--- src/rtl/scalar_alu_arbiter.sv ---
// ============================================================================
// Module   : scalar_alu_arbiter
// Brief    : Round-robin, lockable two-requester issue pipeline for the
//            shared scalar ALU; registered operands out, tagged result back.
// Revision : 1.0 - initial release
// ============================================================================
`default_nettype none

module scalar_alu_arbiter #(
    parameter int N = 32
) (
    input  logic         clk,
    input  logic         rst,
    input  logic         i_stall,

    input  logic         i_req0_valid,
    output logic         o_req0_ready,
    input  logic         i_req0_lock,
    input  logic [N-1:0] i_req0_a,
    input  logic [N-1:0] i_req0_b,
    input  logic [1:0]   i_req0_op,

    input  logic         i_req1_valid,
    output logic         o_req1_ready,
    input  logic         i_req1_lock,
    input  logic [N-1:0] i_req1_a,
    input  logic [N-1:0] i_req1_b,
    input  logic [1:0]   i_req1_op,

    output logic [N-1:0] o_alu_a,
    output logic [N-1:0] o_alu_b,
    output logic [1:0]   o_alu_ctrl,
    input  logic [N-1:0] i_alu_res,
    input  logic [3:0]   i_alu_flags,

    output logic         o_resp_valid,
    output logic         o_resp_id,
    output logic [N-1:0] o_resp_res,
    output logic [3:0]   o_resp_flags,
    output logic         o_busy
);

    typedef enum logic [1:0] {
        ST_ARB   = 2'd0,
        ST_LOCK0 = 2'd1,
        ST_LOCK1 = 2'd2
    } state_t;

    state_t       r_st;
    state_t       w_st_nxt;
    logic         r_prio;

    logic         w_gnt0;
    logic         w_gnt1;
    logic         w_hs0;
    logic         w_hs1;
    logic         w_hs;

    logic         r_s1_v;
    logic         r_s1_id;
    logic [N-1:0] r_alu_a;
    logic [N-1:0] r_alu_b;
    logic [1:0]   r_alu_ctrl;

    logic         r_resp_valid;
    logic         r_resp_id;
    logic [N-1:0] r_resp_res;
    logic [3:0]   r_resp_flags;

    logic [N-1:0] w_sel_a;
    logic [N-1:0] w_sel_b;
    logic [1:0]   w_sel_op;

    // ------------------------------------------------------------------------
    // Grant: a grant is only offered to a requester that is presenting a
    // request, so ready doubles as "this requester wins this cycle".
    // ------------------------------------------------------------------------
    always_comb begin
        w_gnt0 = 1'b0;
        w_gnt1 = 1'b0;
        if (!i_stall) begin
            case (r_st)
                ST_LOCK0: w_gnt0 = i_req0_valid;
                ST_LOCK1: w_gnt1 = i_req1_valid;
                default: begin
                    if (i_req0_valid && i_req1_valid) begin
                        w_gnt0 = ~r_prio;
                        w_gnt1 = r_prio;
                    end else begin
                        w_gnt0 = i_req0_valid;
                        w_gnt1 = i_req1_valid;
                    end
                end
            endcase
        end
    end

    assign o_req0_ready = w_gnt0 & ~rst;
    assign o_req1_ready = w_gnt1 & ~rst;

    assign w_hs0 = i_req0_valid & o_req0_ready;
    assign w_hs1 = i_req1_valid & o_req1_ready;
    assign w_hs  = w_hs0 | w_hs1;

    // ------------------------------------------------------------------------
    // Lock tracking: a lock is released on any edge where its owner drops
    // lock, independent of stall or whether the owner is issuing.
    // ------------------------------------------------------------------------
    always_comb begin
        w_st_nxt = r_st;
        case (r_st)
            ST_ARB: begin
                if (w_hs0 && i_req0_lock) begin
                    w_st_nxt = ST_LOCK0;
                end else if (w_hs1 && i_req1_lock) begin
                    w_st_nxt = ST_LOCK1;
                end
            end
            ST_LOCK0: begin
                if (!i_req0_lock) begin
                    w_st_nxt = ST_ARB;
                end
            end
            ST_LOCK1: begin
                if (!i_req1_lock) begin
                    w_st_nxt = ST_ARB;
                end
            end
            default: w_st_nxt = ST_ARB;
        endcase
    end

    always_ff @(posedge clk or posedge rst) begin
        if (rst) begin
            r_st <= ST_ARB;
        end else begin
            r_st <= w_st_nxt;
        end
    end

    always_ff @(posedge clk or posedge rst) begin
        if (rst) begin
            r_prio <= 1'b0;
        end else if (w_hs0) begin
            r_prio <= 1'b1;
        end else if (w_hs1) begin
            r_prio <= 1'b0;
        end
    end

    // ------------------------------------------------------------------------
    // Stage 1: operand registers feeding the ALU directly.
    // ------------------------------------------------------------------------
    assign w_sel_a  = w_hs1 ? i_req1_a  : i_req0_a;
    assign w_sel_b  = w_hs1 ? i_req1_b  : i_req0_b;
    assign w_sel_op = w_hs1 ? i_req1_op : i_req0_op;

    always_ff @(posedge clk or posedge rst) begin
        if (rst) begin
            r_s1_v     <= 1'b0;
            r_s1_id    <= 1'b0;
            r_alu_a    <= '0;
            r_alu_b    <= '0;
            r_alu_ctrl <= 2'b00;
        end else if (w_hs) begin
            r_s1_v     <= 1'b1;
            r_s1_id    <= w_hs1;
            r_alu_a    <= w_sel_a;
            r_alu_b    <= w_sel_b;
            r_alu_ctrl <= w_sel_op;
        end else begin
            r_s1_v     <= 1'b0;
        end
    end

    // ------------------------------------------------------------------------
    // Stage 2: capture the combinational ALU result; never back-pressured.
    // ------------------------------------------------------------------------
    always_ff @(posedge clk or posedge rst) begin
        if (rst) begin
            r_resp_valid <= 1'b0;
            r_resp_id    <= 1'b0;
            r_resp_res   <= '0;
            r_resp_flags <= 4'b0000;
        end else begin
            r_resp_valid <= r_s1_v;
            r_resp_id    <= r_s1_id;
            if (r_s1_v) begin
                r_resp_res   <= i_alu_res;
                r_resp_flags <= i_alu_flags;
            end
        end
    end

    assign o_alu_a      = r_alu_a;
    assign o_alu_b      = r_alu_b;
    assign o_alu_ctrl   = r_alu_ctrl;
    assign o_resp_valid = r_resp_valid;
    assign o_resp_id    = r_resp_id;
    assign o_resp_res   = r_resp_res;
    assign o_resp_flags = r_resp_flags;
    assign o_busy       = r_s1_v | r_resp_valid;

endmodule

`default_nettype wire

--- config.mk ---
export PLATFORM = ihp-sg13g2
export DESIGN_NAME = scalar_alu_arbiter
export DESIGN_NICKNAME = d
export VERILOG_FILES = /design/src/rtl/scalar_alu_arbiter.sv
export SDC_FILE = /design/constraint.sdc
export NUM_CORES = 1
export LEC_CHECK = 0
export ABC_AREA = 0
export BUFFER_PORTS_ARGS = -buffer_cell sg13g2_buf_2
export CAP_MARGIN = 5
export CORE_MARGIN = 30
export CORE_UTILIZATION = 45
export DETAILED_ROUTE_END_ITERATION = 8
export PLACE_DENSITY = 0.84
export SLEW_MARGIN = 20
export SYNTH_ARGS = -nofsm -noshare
export SYNTH_HDL_FRONTEND = slang
export SYNTH_SLANG_ARGS = --single-unit
--- constraint.sdc ---
create_clock -name clk -period 5.8 [get_ports clk]
set_clock_uncertainty 0.05 [all_clocks]
set_input_delay 0.87 -clock clk [delete_from_list [all_inputs] [get_ports clk]]
set_output_delay 0.87 -clock clk [all_outputs]
set_load 0.1 [all_outputs]
==> impl_results.md, run 1 <==
- Chip Width: 204 um
- Cell Chain, Critical Path: buf_2 > nor2_2 > and3_1 > and2_1 > buf_2
- Pleak: 602 nW
- Pint: 0.00180 W
- Sequential power share: 45.8%
- Initial antenna violation count: 0
- Floorplan row count: 38
- CTS Buf Count: 17
- GP Congestion: 0.624
- DR WL Metal4: 625 um
- Worst Tran Pin Value: 269 ps
- Via count: 4869
- Metal3 wire len: 12.4 mm
- Synth Cell Area: 9380 um^2
- Final core utilization: 60.8%
- Fin. Hold Viols: 0
- CP Data Arrival Time: 1590 ps
- Post-synthesis area per instance: 19.2 um^2
- Largest net degree at the start of global routing: 17
- Design Power: 0.00274 W
- Count of cells resized by post-cts repair: 0
- Crit-path max FO: 7
- DRT antenna net count: 0
- Crit path to: o_req1_ready
- Peak per-stage delay on the critical path: 230 ps
- Die height: 204 um
- CTS clk-pin slew, worst paths: 30 ps
- Post-synth top cells: 198 x nand3_1, 109 x dfrbpq_1, 68 x o21ai_1
- Post-synth net total: 664
- Area of the multi-input gates: 3290 um^2
- Final setup vio count: 0
- Core footprint: 20700 um^2
- Min Clock Period, post-route: 2510 ps
- Distinct cells, synth: 23
- Remaining DRCs: 0
- Synth area leader: dfrbpq_1
- Worst Path Required: 4880 ps
- Max VDD drop: 2220 uV
- Top cell type's share of synthesized area: 56.9%
- Nets: 997
- CTS tree: done
- DP Worst Slack: 3290 ps
- Status: finished with violations
- Crit path from: rst
- Worst r2r dst: o_alu_ctrl[0]$_DFFE_PP0P_
- Filler cell count: 1053
- DRT Pass-1 Iters: 4
- Synth Register Bits: 109
- FMAX: 398 MHz
- Register area: 5340 um^2
- Post-route setup slack: 3290 ps
- Yosys warns: 1
- Clock Root Buffer: buf_8
- Layout cell share with drive strength beyond 1: 36.7%
- Drt via density: 5.92
- IO Port Bufs: 281
- Worst flop-to-flop path startpoint: r_st[1]$_DFFE_PP0P_
- Setup CP Type: in -> out
- NetSw: 0.000941 W
- Slowest CP cell: buf_2
- Combinational Power Share: 31.4%
- Unrepaired setup endpoints after global routing: false
- Gr ovfl total: 0
- Max-fanout violation count: 1
- Routed WL: 28.2 mm
- Main synth FF type: dfrbpq_1
- Hpwl dp: 24.0 mm
- Slew Limit Headroom: 89.3%
- Crit start category: primary input
- CTS H-tree depth: 4
- Seq/Total Area, Yosys: 56.9%
- GRT Total Usage: 8.80%
- First-pass GRT wire length: 40.6 mm
- Most frequent cell after synthesis: nand3_1
- Setup TNS: 0 ps
- Die area: 41800 um^2
- Sink Count: 109
- Switch share: 34.3%
- Clock power share: 22.8%
- Ant diodes: 0
- Hold WC Path Type: reg -> reg
- Post-CTS Setup Inserts: 0
- Failing checks: fanout limit
- Max Slew Vio Count: 0
- PwrDens: 218 nW/um^2
- Finished Layout Cells: 823
- Worst path most repeated cell: buf_2
- DR WL/cell: 34.3 um
- Worst skew pair latency: 300 ps
- Synth area leaders: dfrbpq_1 57%, nand3_1 19%, mux2_1 7.0%
- Metal2 Wirelength: 15.2 mm
- Highest metal used: Metal5
- Vias in the first global route: 5118
- Critical path capture point type: primary output
- R2R setup slack: 3980 ps
- Hold buffers post-CTS: 0
- Max-cap check violation count: 0
- Starting Density: 45.3%
- I/O Pins: 282
- Clock Path Buffers: 2
- Tap Cells: 0
- Area Growth Syn to Fin: 34.2%
- Placed insts: 803
- Cells on worst reg2reg path: 8
- Post-route clock period utilization: 43.3%
- Initial DRC count: 378
- Synthesized instance count: 489
==> per-stage QoR <==
step	hold slack [ps]	cell area [um^2]
floorplan	142	9380
global route	162	12600
CTS	169	12600
detailed placement	151	11800
global placement	150	11800
finish	159	12600
==> final cells by class <==
cell class	instances	area share (%)
clock inverter	3	0.130
inverter	6	0.260
timing repair buffer	365	25.1
sequential	109	42.4
clock buffer	17	5.96
multi-input combinational	323	26.1
==> cell families (layout without fill, tap and decap cells) <==
| logic type | count (synthesis) | in the layout | synth area share [%] |
|---|---|---|---|
| multiplexers | 36 | 36 | 6.96 |
| AND/OR/NAND/NOR | 213 | 213 | 20.8 |
| flip-flops | 109 | 109 | 56.9 |
| buffers and inverters | 57 | 391 | 8.03 |
| AO/OA/AOI/OAI | 74 | 74 | 7.29 |
==> state kept, by name, summed over array words and instances (netlist names) <==
signal,count
r_s1_id,1
r_s1_v,1
o_resp_valid,1
o_alu_a,32
o_alu_ctrl,2
o_resp_flags,4
o_resp_id,1
r_st,2
o_resp_res,32
o_alu_b,32
r_prio,1
==> critical path, delay by kind of cell <==
kind          cells  cell delay, ps
simple gates      3             420
buf+inv           2             300
==> layout by cell type (no fill, tap or decap) <==
| master | n |
|---|---|
| a21oi_1 | 3 |
| and2_1 | 4 |
| nor2_2 | 1 |
| mux2_1 | 36 |
| inv_1 | 9 |
| buf_16 | 16 |
| a21oi_2 | 1 |
| nand3_1 | 198 |
| and3_1 | 1 |
| buf_2 | 281 |
| o21ai_1 | 68 |
| nand2b_2 | 1 |
| nor3_1 | 2 |
| or2_1 | 1 |
| or2_2 | 1 |
| dfrbpq_1 | 109 |
| nor2b_1 | 2 |
| a21o_1 | 2 |
| buf_8 | 1 |
| buf_1 | 84 |
| nand3b_1 | 1 |
| nand2b_1 | 1 |
==> worst min path at each step <==
stage,endpoint,startpoint,slack [ps],cells past startpoint
after global placement,o_resp_id$_DFF_PP0_,r_s1_id$_DFFE_PP0P_,150,0
final,o_resp_id$_DFF_PP0_,r_s1_id$_DFFE_PP0P_,160,0
after detailed placement,o_resp_id$_DFF_PP0_,r_s1_id$_DFFE_PP0P_,150,0
after CTS,o_resp_id$_DFF_PP0_,r_s1_id$_DFFE_PP0P_,170,0
after global routing,o_resp_id$_DFF_PP0_,r_s1_id$_DFFE_PP0P_,160,0
after floorplan,o_resp_valid$_DFF_PP0_,r_s1_v$_DFF_PP0_,140,0
==> power groups by stage <==
stage / Combinational (W) / Sequential (W) / Clock [W]
3_5_place_dp: 0.000861 / 0.00126 / 0
6_report: 0.000861 / 0.00126 / 0.000624
5_1_grt: 0.000894 / 0.00127 / 0.000656
4_1_cts: 0.000864 / 0.00126 / 0.000634
2_1_floorplan: 0.000154 / 0.00177 / 0
3_3_place_gp: 0.000857 / 0.00126 / 0
==> routing by layer <==
| layer | GRT usage (%) | up-vias |
|---|---|---|
| Metal1 | - | 2515 |
| Metal2 | 22.3 | 2254 |
| Metal3 | 13.6 | 96 |
| Metal4 | 0.305 | 4 |
| Metal5 | 0 | - |
(Power assumes the default switching activity.)
==> run 2, diff against run 1 <==
--- a/config.mk
+++ b/config.mk
@@ -9,7 +9,7 @@
 export BUFFER_PORTS_ARGS = -buffer_cell sg13g2_buf_2
 export CAP_MARGIN = 5
 export CORE_MARGIN = 30
-export CORE_UTILIZATION = 45
+export CORE_UTILIZATION = 43
 export DETAILED_ROUTE_END_ITERATION = 8
 export PLACE_DENSITY = 0.84
 export SLEW_MARGIN = 20
==> constraint.sdc (replaced) <==
create_clock -name clk -period 2.16 [get_ports clk]
set_clock_uncertainty 0.05 [all_clocks]
set_input_delay 0.324 -clock clk [delete_from_list [all_inputs] [get_ports clk]]
set_output_delay 0.324 -clock clk [all_outputs]
set_load 0.1 [all_outputs]
==> run 2 against run 1 <==
  * The flow still finishes with violations (fanout limit)
  * Non-clock buffer count decreased by 1
  * Combinational power rose to 2.7 times the previous value
  * Clock-buffer cell count is the same
  * Cell area is essentially flat
  * Sequential cell count did not move
  * Clock power rose to 2.7 times the previous value
  * Via count grew 1.3%
  * Final cell count decreased by 0.12%
  * Sequential power grew to 2.7 times the previous value
  * Critical endpoint is now o_req0_ready
  * Highest routed layer unchanged
==> impl_results.md, run 2 (synthesized netlist as in run 1, its figures left out) <==
- Status: finished with violations
- Failing checks: fanout limit
- Setup TNS: 0 ps
- Drt via density: 6.00
- DR WL Metal4: 635 um
- Core footprint: 21700 um^2
- Placed Area: 11800 um^2
- Largest net degree at the start of global routing: 17
- Crit start category: register
- Max Slew Vio Count: 0
- Hpwl dp: 24.1 mm
- Worst Path Required: 1790 ps
- Max VDD drop: 7900 uV
- CTS Buf Count: 17
- Count of cells resized by post-cts repair: 0
- Clock Root Buffer: buf_8
- Placed insts: 802
- WP buf/inv: 1
- IO Port Bufs: 281
- CTS tree: done
- Max-fanout violation count: 1
- Worst Tran Pin Value: 460 ps
- Worst hold endpoint: r_st[1]$_DFFE_PP0P_
- Post-route clock period utilization: 79.7%
- Sink Count: 109
- Clock power share: 22.7%
- Die area: 43100 um^2
- Hold buffers post-CTS: 0
- PwrDens: 583 nW/um^2
- Cell Chain, Critical Path: nor2b_1 > o21ai_1 > and2_1 > buf_2
- Initial DRC count: 293
- CP delay by family, top: compound AO/OA/AOI/OAI gates
- Pleak: 660 nW
- Metal2 Wirelength: 15.6 mm
- FMAX: 581 MHz
- CTS H-tree depth: 4
- Commonest non-fill, non-tap cell in the layout: buf_2
- CP Data Arrival Time: 1350 ps
- Cells on worst reg2reg path: 6
- Slew Limit Headroom: 81.6%
- DRT antenna net count: 0
- Crit-path max FO: 6
- I/O Pins: 282
- DRT Pass-1 Iters: 5
- Finished Layout Cells: 822
- Layout cell share with drive strength beyond 1: 37.2%
- Worst flop-to-flop path startpoint: r_st[1]$_DFFE_PP0P_
- Initial antenna violation count: 0
- Vias in the first global route: 5166
- Ant diodes: 0
- Max-cap check violation count: 0
- Most frequent cells in the layout: 283 x buf_2, 198 x nand3_1, 109 x dfrbpq_1
- Pint: 0.00483 W
- Starting Density: 43.2%
- Die height: 208 um
- Post-CTS Setup Inserts: 0
- Hold path depth: 3
- R2R setup slack: 590 ps
- GRT Total Usage: 8.51%
- Hold WC Path Type: in -> reg
- Slowest CP cell: o21ai_1
- First-pass GRT wire length: 40.1 mm
- Post-route cell area: 12600 um^2
- Chip Width: 208 um
- GP Congestion: 0.605
- DP Worst Slack: 518 ps
- Min Clock Period, post-route: 1720 ps
- Hold_sp: i_req1_lock
- Final setup vio count: 0
- Area Growth Syn to Fin: 34.2%
- Combinational Power Share: 31.4%
- Setup CP Type: reg -> out
- Routed WL: 28.6 mm
- Worst r2r dst: o_alu_b[3]$_DFFE_PP0P_
- Metal3 wire len: 12.4 mm
- Worst skew pair latency: 290 ps
- Tap Cells: 0
- Remaining DRCs: 0
- Floorplan row count: 39
- Peak per-stage delay on the critical path: 300 ps
- Sequential power share: 45.9%
- CTS clk-pin slew, worst paths: 30 ps
- Unrepaired setup endpoints after global routing: false
- Switch share: 34.2%
- Critical path capture point type: primary output
- Clock Path Buffers: 2
- Gr ovfl total: 0
- DR WL/cell: 34.7 um
- NetSw: 0.00251 W
- Via count: 4933
- Nets: 996
- Fin. Hold Viols: 0
- Post-route setup slack: 438 ps
==> run 2: changes by cell type in the layout (fill, tap and decap cells not counted), sizes merged <==
cell,change
buf,-1
==> run 2: final cells by class <==
class                           instances  area (um^2)
Clock buffer                           17          749
Clock inverter                          3         16.3
Fill cell                            1153         9140
Inverter                                6         34.5
Multi-Input combinational cell        323         3290
Sequential cell                       109         5340
Timing Repair Buffer                  364         3160
==> run 2: worst reg2reg max path, stage delays in order (launching register included) <==
cell	delay (ps)
dfrbpq_1	230
nand2b_2	150
o21ai_1	390
buf_1	250
buf_1	220
o21ai_1	110
nand3_1	60
==> run 2: how the worst max path moves through the flow <==
| stage | slack [ps] | end | cells past startpoint | startpoint |
|---|---|---|---|---|
| global route | 330 | o_req0_ready | 4 | r_st[1]$_DFFE_PP0P_ |
| detailed placement | 520 | o_alu_b[18]$_DFFE_PP0P_ | 8 | rst |
| floorplan | 620 | o_alu_a[0]$_DFFE_PP0P_ | 1 | rst |
| finish | 440 | o_req0_ready | 4 | r_st[1]$_DFFE_PP0P_ |
| CTS | 410 | o_req0_ready | 4 | r_st[1]$_DFFE_PP0P_ |
| global placement | 580 | o_alu_b[27]$_DFFE_PP0P_ | 8 | rst |
==> run 2: through the flow <==
step                utilization [%]  total power (W)  hold WS [ps]
floorplan                         -          0.00515           142
global placement               54.4          0.00568           157
detailed placement             54.4          0.00571           156
CTS                            57.9          0.00739           126
global route                   57.9          0.00756           127
finish                         57.9          0.00734           139
==> run 2: metal layers <==
layer	global-route usage (%)	up-vias	share of wire (%)
Metal5	0	-	0.046
Metal4	0.247	2	2.2
Metal3	13.1	114	43
Metal2	21.7	2301	54
Metal1	-	2516	-
==> run 2: power by group through the flow <==
stage | sequential [W] | combinational (W) | clock (W)
2_1_floorplan | 0.00474 | 0.000415 | 0
3_3_place_gp | 0.00338 | 0.00230 | 0
3_5_place_dp | 0.00340 | 0.00231 | 0
4_1_cts | 0.00337 | 0.00232 | 0.00169
5_1_grt | 0.00340 | 0.00240 | 0.00176
6_report | 0.00337 | 0.00231 | 0.00166
